### src/rtl/uart_bit_timer.sv
// UART receive bit timer: paces start, data, parity and stop bit mid-point
// strobes for one frame, with the frame configuration captured at start.
module uart_bit_timer #(
   parameter  int unsigned CNT_W    = 14,
   parameter  int unsigned MAX_DATA = 9,
   localparam int unsigned IDX_W    = $clog2(MAX_DATA + 1)
) (
   input  logic             clk,
   input  logic             rst,
   input  logic             start,
   input  logic             abort,
   input  logic             enable_timer,
   input  logic [CNT_W-1:0] bit_period,
   input  logic [IDX_W-1:0] data_size,
   input  logic             parity_en,
   input  logic             two_stop,
   output logic             start_strobe,
   output logic             shift_enable,
   output logic             parity_strobe,
   output logic             stop_strobe,
   output logic             packet_done,
   output logic [IDX_W-1:0] bit_index,
   output logic             busy
);

   typedef enum logic [2:0] {
      IDLE   = 3'd0,
      START  = 3'd1,
      DATA   = 3'd2,
      PARITY = 3'd3,
      STOP   = 3'd4
   } state_t;

   state_t            state, state_n;
   logic [CNT_W-1:0]  cnt, cnt_n;
   logic [IDX_W-1:0]  idx_n;
   logic              stop_seen, stop_seen_n;

   // configuration captured when a frame is accepted
   logic [CNT_W-1:0]  per_q, per_n;
   logic [IDX_W-1:0]  size_q, size_n;
   logic              par_q, par_n;
   logic              two_q, two_n;

   logic              ss_n, sh_n, ps_n, st_n, pd_n, busy_n;

   logic [CNT_W-1:0]  eff_p;
   logic [CNT_W-1:0]  target;
   logic [IDX_W-1:0]  eff_d;
   logic              hit;

   // effective period/size and the phase-counter terminal decode
   always_comb begin
      eff_p  = (per_q < CNT_W'(2)) ? CNT_W'(2) : per_q;
      eff_d  = size_q;
      if (size_q == '0)
         eff_d = IDX_W'(1);
      else if (size_q > IDX_W'(MAX_DATA))
         eff_d = IDX_W'(MAX_DATA);
      target = (state == START) ? (eff_p >> 1) : eff_p;
      hit    = enable_timer && (cnt == (target - CNT_W'(1)));
   end

   // next-state, counter and strobe decode; abort overrides everything
   always_comb begin
      state_n     = state;
      cnt_n       = cnt;
      idx_n       = bit_index;
      stop_seen_n = stop_seen;
      per_n       = per_q;
      size_n      = size_q;
      par_n       = par_q;
      two_n       = two_q;
      ss_n        = 1'b0;
      sh_n        = 1'b0;
      ps_n        = 1'b0;
      st_n        = 1'b0;
      pd_n        = 1'b0;

      if (abort) begin
         state_n     = IDLE;
         cnt_n       = '0;
         idx_n       = '0;
         stop_seen_n = 1'b0;
      end else if (state == IDLE) begin
         if (start) begin
            state_n     = START;
            cnt_n       = '0;
            idx_n       = '0;
            stop_seen_n = 1'b0;
            per_n       = bit_period;
            size_n      = data_size;
            par_n       = parity_en;
            two_n       = two_stop;
         end
      end else if (enable_timer) begin
         if (!hit) begin
            cnt_n = cnt + CNT_W'(1);
         end else begin
            cnt_n = '0;
            case (state)
               START: begin
                  ss_n    = 1'b1;
                  state_n = DATA;
               end
               DATA: begin
                  sh_n  = 1'b1;
                  idx_n = bit_index + IDX_W'(1);
                  if (bit_index == (eff_d - IDX_W'(1)))
                     state_n = par_q ? PARITY : STOP;
               end
               PARITY: begin
                  ps_n    = 1'b1;
                  state_n = STOP;
               end
               STOP: begin
                  st_n = 1'b1;
                  if (!two_q || stop_seen) begin
                     pd_n        = 1'b1;
                     stop_seen_n = 1'b0;
                     state_n     = IDLE;
                  end else begin
                     stop_seen_n = 1'b1;
                  end
               end
               default: begin
                  state_n = IDLE;
               end
            endcase
         end
      end

      busy_n = (state_n != IDLE);
   end

   // state, counters, captured configuration and registered outputs
   always_ff @(posedge clk) begin
      if (rst) begin
         state         <= IDLE;
         cnt           <= '0;
         bit_index     <= '0;
         stop_seen     <= 1'b0;
         per_q         <= '0;
         size_q        <= '0;
         par_q         <= 1'b0;
         two_q         <= 1'b0;
         start_strobe  <= 1'b0;
         shift_enable  <= 1'b0;
         parity_strobe <= 1'b0;
         stop_strobe   <= 1'b0;
         packet_done   <= 1'b0;
         busy          <= 1'b0;
      end else begin
         state         <= state_n;
         cnt           <= cnt_n;
         bit_index     <= idx_n;
         stop_seen     <= stop_seen_n;
         per_q         <= per_n;
         size_q        <= size_n;
         par_q         <= par_n;
         two_q         <= two_n;
         start_strobe  <= ss_n;
         shift_enable  <= sh_n;
         parity_strobe <= ps_n;
         stop_strobe   <= st_n;
         packet_done   <= pd_n;
         busy          <= busy_n;
      end
   end

endmodule

### config.mk
export PLATFORM = asap7
export DESIGN_NAME = uart_bit_timer
export DESIGN_NICKNAME = d
export VERILOG_FILES = /design/src/rtl/uart_bit_timer.sv
export SDC_FILE = /design/constraint.sdc
export NUM_CORES = 1
export LEC_CHECK = 0
export ABC_AREA = 0
export BUFFER_PORTS_ARGS = -buffer_cell BUFx2_ASAP7_75t_R
export CORE_UTILIZATION = 28
export CORNER = TC
export CTS_CLUSTER_DIAMETER = 25
export CTS_CLUSTER_SIZE = 24
export DETAILED_ROUTE_END_ITERATION = 6
export GPL_ROUTABILITY_DRIVEN = 0
export SETUP_SLACK_MARGIN = 15.0
export SYNTH_ARGS = -nofsm -noshare
export SYNTH_HDL_FRONTEND = slang
export SYNTH_SLANG_ARGS = --single-unit
### constraint.sdc
# times in ps, capacitances in fF
create_clock -name clk -period 618 [get_ports clk]
set_input_delay 123.6 -clock clk [delete_from_list [all_inputs] [get_ports clk]]
set_output_delay 123.6 -clock clk [all_outputs]
set_load 1 [all_outputs]
== Word-level counts from Yosys, hierarchy flattened ==
Index checks and enable logic that the tools add are counted.
Word-level totals
  latch bits: 0
  memories: 0
  register bits: 48
  memory bits (read-only): 0
  RAM bits: 0
Operators by class
  equality and inequality tests: 7
  $lt $le $gt $ge: 2
  bitwise logic cells: 4
  shift-type cells: 0
  reduce and logical (&&, ||, !) cells: 17
  divide/modulo/power cells: 0
  add/sub/neg operators: 4
  mux-type cells: 33
  multipliers: 0
Operators with widths (count)
  $mux W14: 6
  $mux W4: 7
  $mux W3: 8
  $add A14 B1 Y14 const B: 1
  $eq A14 B14 Y1: 1
  $lt A14 B2 Y1 const B: 1
  $sub A14 B1 Y14 const B: 1
  $pmux W3 S4: 1
  $mux W1: 11
  $reduce_and A4 Y1: 2
  $reduce_bool A2 Y1: 4
  $eq A3 B2 Y1 const B: 2
  $reduce_or A6 Y1: 1
  $reduce_or A5 Y1: 1
  $add A4 B1 Y4 const B: 1
  $eq A4 B4 Y1: 1
  $gt A4 B4 Y1 const B: 1
  $logic_not A4 Y1: 1
  $not A1 Y1: 4
  $sub A4 B1 Y4 const B: 1
  $eq A3 B1 Y1 const B: 1
  $eq A3 B3 Y1 const B: 1
  $logic_not A3 Y1: 1
  $reduce_and A3 Y1: 1
  other kinds (7): 7

== Longest topological paths before layout ==
Gate-level depths: netlist of the first run.
  word-level depth: 12
  depth in mapped cells: 13
  depth with buffers taken out: 10

== Worst setup path after synthesis of the first run ==
No wires, ideal clock.
  path kind: register -> register
  start: register state[2]
  end: register busy
  slack: 123.1 ps
  required time: 611.1 ps
  path buffers: 3
  period minus slack after synthesis: 494.9 ps
  stages on the path, launching flop included: 13
  setup time: 6.9 ps
  arrival time: 488.0 ps
  path through: DFFHQNx1 BUFx2 BUFx2 AND4x1 AO21x1 AND4x1 XNOR2x2 OR5x1 OR5x1 OR5x1 OA211x2 BUFx6f OR4x1
On the way
  word-level cells in the longest chain between the ends: 10
  elaborated cells on any way between the ends: 18
  classes of those cells: 1 x add/sub; 5 x eq/ne; 9 x mux; 3 x reduce/logical
RTL lines
  start, declared: line 34  | state_t state, state_n;
  start signal, assigned: line 154  | state <= state_n;
  $eq A3 B1 Y1: line 60, 101
  $mux W14: line 60  | target = (state == START) ? (eff_p >> 1) : eff_p;
  $sub A14 B1 Y14: line 61  | hit = enable_timer && (cnt == (target - CNT_W'(1)));
  $eq A14 B14 Y1: line 61
  $logic_and A1 B1 Y1: line 61
  $mux W3: line 97  | if (!hit) begin
  $mux W3: line 96  | end else if (enable_timer) begin
  $mux W3 *: line 85  | end else if (state == IDLE) begin
  $mux W3 *: line 80  | if (abort) begin
  $reduce_bool A3 Y1 *: line 133  | busy_n = (state_n != IDLE);
  end signal, assigned: line 167  | busy <= busy_n;
  end, declared: line 23  | output logic busy
Mark *: on every way between the ends. The rest lies on a longest branch, timed or not.
A chain may end at the register's enable or synchronous reset.

== Final worst setup path of the first run ==
  start: register state[1]
  end: register cnt[12]
On the way
  word-level cells in the longest chain between the ends: 8
  elaborated cells on any way between the ends: 12
  classes of those cells: 1 x add/sub; 3 x eq/ne; 4 x mux; 4 x reduce/logical
RTL lines
  $eq A3 B1 Y1: line 60
  $mux W14: line 60
  $sub A14 B1 Y14: line 61
  $eq A14 B14 Y1: line 61
  $logic_and A1 B1 Y1: line 61
  $mux W14: line 97
  $mux W14: line 96
  $mux W14: line 85
  end signal, assigned: line 155  | cnt <= cnt_n;
  end, declared: line 35  | logic [CNT_W-1:0] cnt, cnt_n;
Several ways; a longest one is shown, not always the timed one. The select of a mux whose other input is x is not followed.

==> run metrics, run 1 <==
Num CTS Buffers 5; crit end category register; synth top area cells DFFHQNx1, OA211x2, XNOR2x2; Final Non-Filler Cells 502; die area 230 µm²; status finished, final reports clean; Final min period ~560 ps; I/O pin total 35; H-Tree Depth 2; CP required around 670 ps; Std-Cell Core Area 170 µm²; vias in the first global route 3218; Fmax achieved 1.78 GHz; RR Startpoint state[1]; post-CTS sizing 0; max cap viols 0; Net Count, Synth 409; first-pass GRT wire length 1560 µm; Cell variety after synth 36; M4 WL 67 µm; ANT nets after route 0; Tot Pwr 219 µW; Port-buffer cells 34; Synth Area per Inst 0.126 µm²; register bit total from synthesis 48; Max VDD drop 0.00102 V; clk_skew 3.44 ps; pwr dens 4120 mW/mm²; Worst EP arrival 617 ps; final setup vio count 0; switching share of power 29.5%; Clock Path Buffers 2; via/cell ratio 6.95; DRT iter0 DRCs 69; worst path cell trace INVx2 -> OR3x1 -> BUFx3 -> AO21x1 -> AND5x1 -> XNOR2x2 -> AO31x2 -> OR5x1 -> NOR2x1 -> AOI211x1 -> BUFx6f -> AND2x2; CTS Root Cell BUFx4; area fraction of the dominant cell type after synthesis 28.9%; Primary FF master, synth DFFHQNx1; Routed WL 960 µm; LEAKAGE 44.4 nW; Flop pwr share 45.7%; Hold Crit Class register to register; Fin. Hold Viols 0; CP max FO 15; Async SR Flop Fraction 0%; Total GRT Usage 5.17%; drt drc 0; WL M3 455 µm; largest net degree at the start of global routing 30; CTS Sinks 48; Die X-Extent 15.2 µm; Netlist Area Pre-Place 48.5 µm²; register area share after synthesis 28.9%; Detail Placement HPWL 766 µm; clock power share 24.5%; Design Area, Final 53.0 µm²; final slew viol count 0; Mapped Cells 384; critical path's largest stage delay 71 ps; Placed Instances 493; CP delay by family, top simple AND/OR/NAND/NOR gates; Slew @ Worst Pin 211 ps; CP max stage cell OR3x1; Buf+Inv Stages, Crit Path 3; WS Path Type register to register; ant diodes 0; Clk pin slew, worst setup/hold paths 27 ps; row cnt 48; # nets final 430; share of layout cells above drive strength 1 between 30% and 40%; Net Switching 64.4 µW; grt ovf 0; Area Overhead vs Synth 9.26%; wire per inst 1.91 µm; final core occ 31.2%; Hold Startpoint two_q; CTS Hold Buffers Added 0; internal power about 150 µW; CTS tree done; crit path from state[1]; Final TNS setup 0 ps; Vias roughly 3500; Ys Warns 1; combinational power share 29.8%; Area after DPL 52.0 µm²; DRT Pass-1 Iters 4; Final Cycle Share 90.7%; Worst-Skew Late Latency 59 ps; Max-slew headroom 33.9%; M2 WL 410 µm; critical path launch point type register; Yosys top cell by area DFFHQNx1; Initial Util 28.5%; RSZ-0062 raised after global routing false; DIE HEIGHT 15.2 µm
[power by group through the flow]
stage                     combinational, mW  clock, mW  sequential [mW]
after global routing                 0.0685     0.0567            0.100
after floorplan                      0.0594          0            0.102
after global placement               0.0644          0            0.104
after CTS                            0.0651     0.0545           0.0998
after detailed placement             0.0649          0            0.104
final                                0.0651     0.0535           0.0999
[registers in the layout, summed over array words and instances, names as in the netlist]
name	cells
parity_strobe	1
size_q	4
cnt	14
packet_done	1
busy	1
shift_enable	1
two_q	1
stop_seen	1
bit_index	4
stop_strobe	1
state	3
start_strobe	1
par_q	1
per_q	14
[final timing paths]
kind	end	slack, ps	cells after the start
setup / recovery	cnt[12]	57	12
hold / removal	packet_done	66	1
setup reg to reg	cnt[12]	57	12
hold reg to reg	packet_done	66	1
[logic make-up after synthesis]
logic type	count (synthesis)	share of synthesized area (%)
AO/OA/AOI/OAI	98	25.1
flip-flops	48	28.9
AND/OR/NAND/NOR	152	30.0
XOR/XNOR	24	7.97
buffers and inverters	62	8.00
[worst register-to-register path, delay by kind of cell (launching register included)]
| family | cells | stage delay, ps |
|---|---|---|
| and+or+nand+nor | 5 | 266 |
| buffers and inverters | 3 | 106 |
| AOI/OAI and AO/OA | 3 | 89 |
| DFF | 1 | 61 |
| xor gates and xnor gates | 1 | 38 |
[stage by stage]
step,hold slack (ps),setup slack [ps]
6_report,66.3,57.5
5_1_grt,67.4,40.8
4_1_cts,66.0,20.9
3_5_place_dp,68.1,16.4
3_3_place_gp,66.6,24.0
2_1_floorplan,60.9,123
[metal layers]
| layer | track usage, % | part of all wire [%] |
|---|---|---|
| M5 | 1.60 | 2.8 |
| M2 | 12.3 | 43 |
| M3 | 10.0 | 47 |
| M7 | 0 | 0 |
| M6 | 0 | 0 |
| M4 | 1.28 | 7.0 |
[area by class of cell]
type	instances	area [µm²]
clock buffer	7	0.787
clock inverter	1	0.0729
fill	764	117
inverter	35	1.56
multi-input combinational	274	30.6
sequential	48	14.0
tap	96	2.80
timing repair buffer	41	3.15
[cell usage in the layout, fill, tap and decap left out, types with 2 or more instances in the layout]
cell and count:
OR3x1 15, INVx2 2, BUFx2 35, AO21x1 25, AO221x1 2, BUFx3 6, NAND3x1 6, OR2x2 7
OA21x2 7, AND4x1 23, OAI21x1 9, OA31x2 4, AOI221x1 2, AOI21x1 8, OR4x1 7, AND2x2 22
NAND2x1 27, AND5x1 6, INVx1 33, AO31x2 6, OA211x2 25, NOR2x1 7, AO32x1 4, XOR2x2 8
DFFHQNx1 48, OR5x1 5, BUFx4 5, AOI211x1 3, XNOR2x2 15, AND3x1 26
[what timing repair did]
item	in CTS	in global routing
setup buffers	0	1
setup endpoints to repair	2	12
pin swaps	1	1
[cells in the mapped netlist (3+ instances only)]
cell type	n
AND2x2	22
AND3x1	26
AND4x1	23
AND5x1	6
AO21x1	25
AO31x2	6
AO32x1	4
AOI211x1	3
AOI21x1	8
BUFx2	19
BUFx3	3
BUFx6f	3
DFFHQNx1	48
INVx1	33
NAND2x1	27
NAND3x1	6
NOR2x1	7
OA211x2	25
OA21x2	7
OA31x2	4
OAI21x1	9
OR2x2	7
OR3x1	15
OR4x1	7
OR5x1	5
XNOR2x2	15
XOR2x2	8
No activity file was read; power rests on OpenSTA's default activity.
==> run 2, diff against run 1 <==
PLACE_DENSITY = 0.49   (was default)
==> run metrics, run 2 (synthesis results as in run 1) <==
worst path cell trace INVx1 -> BUFx3 -> AND4x1 -> AO21x1 -> XNOR2x2 -> XNOR2x2 -> OR5x1 -> OR5x1 -> NOR2x1 -> AOI211x1 -> BUFx6f -> AND2x2; vias in the first global route roughly 3300; Max-slew headroom 32.5%; Slew @ Worst Pin roughly 220 ps; LEAKAGE 45.1 nW; die area approximately 230 µm²; Worst-Skew Late Latency 60 ps; final slew viol count 0; Hold Slack 61.1 ps; pwr dens between 4000 and 5000 mW/mm²; DRT iter0 DRCs 70; grt ovf 0; first-pass GRT wire length 1610 µm; Final TNS setup 0 ps; Fmax achieved about 1.8 GHz; M2 WL 438 µm; WL M3 between 400 and 500 µm; switching share of power 28.2%; Multi-input gate area just over 30 µm²; CP max stage cell DFFHQNx1; Std-Cell Core Area 170 µm²; r2r setup slk 61 ps; Net Switching between 60 and 70 µW; final setup vio count 0; ANT nets after route 0; largest net degree at the start of global routing 30; Final Cycle Share 90.2%; Die X-Extent ~15 µm; WS Path Type register to register; Clk pin slew, worst setup/hold paths ~28 ps; M4 WL around 61 µm; drt drc 0; crit end category register; RSZ-0062 raised after global routing false; Final Non-Filler Cells 502; Hold Crit Class register to register; Placed Instances 493; CTS Sinks 48; CTS tree done; critical path launch point type register; share of layout cells above drive strength 1 36.0%; filler cell count 807; Total GRT Usage under 10%; Tot Pwr 235 µW; internal power 168 µW; Detail Placement HPWL around 800 µm; Worst EP arrival a little over 600 ps; Max VDD drop 0.00124 V; Port-buffer cells 34; Fin. Hold Viols 0; Final min period 557 ps; most frequent cells in the layout DFFHQNx1, BUFx2, INVx1; I/O pin total 35; Routed WL 995 µm; Num CTS Buffers 5; Vias 3437; status finished, final reports clean; biggest regs cnt x14, per_q x14; Initial Util 28.5%; CP max FO 14; wire per inst 1.98 µm; DRT Pass-1 Iters 3; clock power share 29.6%; most common cell after layout, fill and taps aside DFFHQNx1; via/cell ratio ~6.8; DIE HEIGHT 15.2 µm; # nets final 430; row cnt 48; Area Overhead vs Synth 10.0%; combinational power share 27.8%; ant diodes 0; CTS Root Cell BUFx4; clk_skew roughly 3.7 ps; max cap viols 0; CP required around 680 ps; Clock Path Buffers 2; H-Tree Depth 2; Reg area ~14 µm²; Flop pwr share 42.6%; critical path's largest stage delay 79 ps
[run 2: cell count changes in the layout (fill, tap and decap cells not counted)]
cell    before  now
BUFx2       35   34
BUFx24       0    1
[run 2: area by class of cell]
| type | instances | area share [%] |
|---|---|---|
| flip-flops and latches | 48 | 26.2 |
| inverters | 35 | 2.92 |
| multi-input cells | 274 | 57.4 |
| well taps | 96 | 5.25 |
| clock inverters | 1 | 0.137 |
| clock buffers | 7 | 2.16 |
| repair buffers | 41 | 5.90 |
[run 2: metrics by stage]
step	cell area (µm²)	setup WS, ps	utilization (%)
3_5_place_dp	52.0	13.8	30.6
4_1_cts	53.2	16.6	31.3
2_1_floorplan	48.5	123	-
3_3_place_gp	52.0	21.6	30.6
6_report	53.3	60.5	31.4
5_1_grt	53.3	42.0	31.4
[run 2: final timing paths]
kind	start	end	cells after the start
worst max-delay path	state[0]	cnt[12]	12
worst min-delay path	two_q	packet_done	1
worst max register to register	state[0]	cnt[12]	12
worst min register to register	two_q	packet_done	1
[run 2: metal layers]
metal / global-route usage (%) / share of wire, %
M7: 0 / 0
M6: 0 / 0
M5: 1.44 / 2.2
M4: 1.66 / 6.1
M3: 10.4 / 47
M2: 12.9 / 44
[run 2: timing repair]
item                                    CTS  global route
pin swaps                                 1             1
hold buffers                              0             0
setup buffers                             0             1
endpoints found under the setup margin    3            14
hold endpoints to repair                  0             0
gates resized for setup                   0             0
[run 2: power groups by stage]
stage	Combinational (mW)	Sequential, mW	Clock [mW]
5_1_grt	0.0686	0.100	0.0740
2_1_floorplan	0.0594	0.102	0
4_1_cts	0.0653	0.100	0.0707
3_5_place_dp	0.0652	0.104	0
6_report	0.0652	0.100	0.0695
3_3_place_gp	0.0651	0.104	0
[run 2: worst max-delay path: cells and delay by family, from the launching register on]
family / cells / cell delay [ps]
flip-flops: 1 / 79
buffers and inverters: 3 / 105
AO/OA/AOI/OAI: 2 / 67
AND/OR/NAND/NOR: 5 / 234
XOR/XNOR: 2 / 64
==> run 3, diff against run 2 <==
ABC_AREA = 1   (was 0)
CORE_UTILIZATION = 53   (was 28)
PLACE_DENSITY = 0.77   (was 0.49)
==> run metrics, run 3 <==
Max-slew headroom 54.8%; Final Non-Filler Cells 534; CP max FO 27; Worst-Skew Late Latency 56 ps; drt drc 0; Final Cycle Share 87.8%; Port-buffer cells 34; critical path launch point type register; final slew viol count 0; Num CTS Buffers 5; Die X-Extent 11.9 µm; crit end category register; DIE HEIGHT 11.9 µm; pwr dens 4040 mW/mm²; CTS Hold Buffers Added 0; CP max stage cell DFFHQNx1; CTS tree done; area fraction of the dominant cell type after synthesis 26.9%; Worst EP arrival 583 ps; CP required 658 ps; Fin. Hold Viols 0; Final min period approximately 540 ps; Primary FF master, synth DFFHQNx1; clk_skew 5.31 ps; synth top area cells DFFHQNx1, NAND2x1, OAI21x1; # nets final 487; Synth Area per Inst ~0.12 µm²; Final TNS setup 0 ps; Slew @ Worst Pin 145 ps; setup slack at placement 85.8 ps; LEAKAGE 45.6 nW; vias in the first global route about 3100; I/O pin total 35; final core occ 58.6%; Design Area, Final approximately 56 µm²; register bit total from synthesis 48; row cnt 36; Clock Path Buffers 2; most frequent cells in the layout INVx1, NAND2x1, DFFHQNx1; worst path cell trace INVx2 -> NAND2x2 -> BUFx3 -> NAND2x1 -> OAI21x1 -> NAND2x2 -> INVx2 -> NAND2x1 -> NOR2x2 -> AND3x2 -> XNOR2x1 -> NAND3x1 -> OAI21x1 -> NAND2x2 -> NAND2x1 -> NOR2x1; Reg area about 14 µm²; Vias between 3000 and 4000; Clk pin slew, worst setup/hold paths 41 ps; ANT nets after route 0; Max VDD drop 0.00153 V; Placed Instances between 500 and 600; max cap viols 0; most common cell after layout, fill and taps aside INVx1; Hold Crit Class register to register; ant diodes 0; CTS Sinks 48; first-pass GRT wire length 1380 µm; slack of the critical path 75.3 ps; Mapped Cells 433; Multi-input gate area 33.0 µm²; count leader, synth INVx1; WS Path Type register to register; Tot Pwr approximately 230 µW; CP delay by family, top simple AND/OR/NAND/NOR gates; biggest regs cnt x14, per_q x14; Total GRT Usage about 7.5%; Net Count, Synth about 460; CTS Root Cell BUFx2; DRT Pass-1 Iters 4; Std-Cell Core Area 95.5 µm²; final setup vio count 0; Async SR Flop Fraction 0%; Routed WL around 830 µm; Area after DPL 55.3 µm²; share of layout cells above drive strength 1 30.3%; Buf+Inv Stages, Crit Path 3; RSZ-0062 raised after global routing false; # Post-CTS Setup Buffers 0; via/cell ratio 6.34; Synth top cells by count INVx1, NAND2x1, DFFHQNx1, NOR2x1, OAI21x1; Detail Placement HPWL 702 µm; Ys Warns 1; Area Overhead vs Synth 7.54%; wire per inst approximately 1.6 µm; die area 142 µm²; Yosys top cell by area DFFHQNx1; post-CTS sizing 0; register area share after synthesis 26.9%; Initial Util 54.5%; H-Tree Depth 2; status finished, final reports clean; largest net degree at the start of global routing 28; Netlist Area Pre-Place 52.0 µm²; DRT iter0 DRCs 80; Fmax achieved 1.84 GHz; Cell variety after synth 35; critical path's largest stage delay 74 ps; filler cell count 512; grt ovf 0; Hold Slack ~60 ps
[run 3: kinds of logic after synthesis]
kind of cell	after synthesis	share of synthesized area [%]
flip-flops	48	26.9
buffers and inverters	93	9.70
AND/OR/NAND/NOR	182	36.4
AO/OA/AOI/OAI	81	18.0
XOR/XNOR	29	9.02
[run 3: path summary, 6_finish.rpt]
| path | startpoint | end | slack (ps) | cells past startpoint |
|---|---|---|---|---|
| setup / recovery | state[0] | cnt[5] | 75 | 16 |
| hold / removal | two_q | packet_done | 61 | 1 |
| setup reg to reg | state[0] | cnt[5] | 75 | 16 |
| hold reg to reg | two_q | packet_done | 61 | 1 |
[run 3: per-layer routing]
metal / vias up / routed length, µm / GRT usage [%]
M1: 1443 / - / -
M2: 1789 / 376 / 18.9
M3: 135 / 384 / 14.2
M4: 19 / 50 / 1.79
M5: 0 / 17 / 1.71
M6: 0 / 0 / 0
M7: - / 0 / 0
[run 3: area by class of cell]
type	instances	area share [%]
Timing Repair Buffer	37	4.90
Sequential cell	48	25.0
Inverter	78	6.23
Multi-Input combinational cell	292	59.0
Tap cell	72	3.75
Clock buffer	7	1.15
[run 3: power by group]
group          switching, mW  total, mW  internal [mW]
sequential           0.00344     0.0985         0.0951
combinational         0.0495     0.0835         0.0339
clock                 0.0272     0.0438         0.0167
total                 0.0801      0.226          0.146
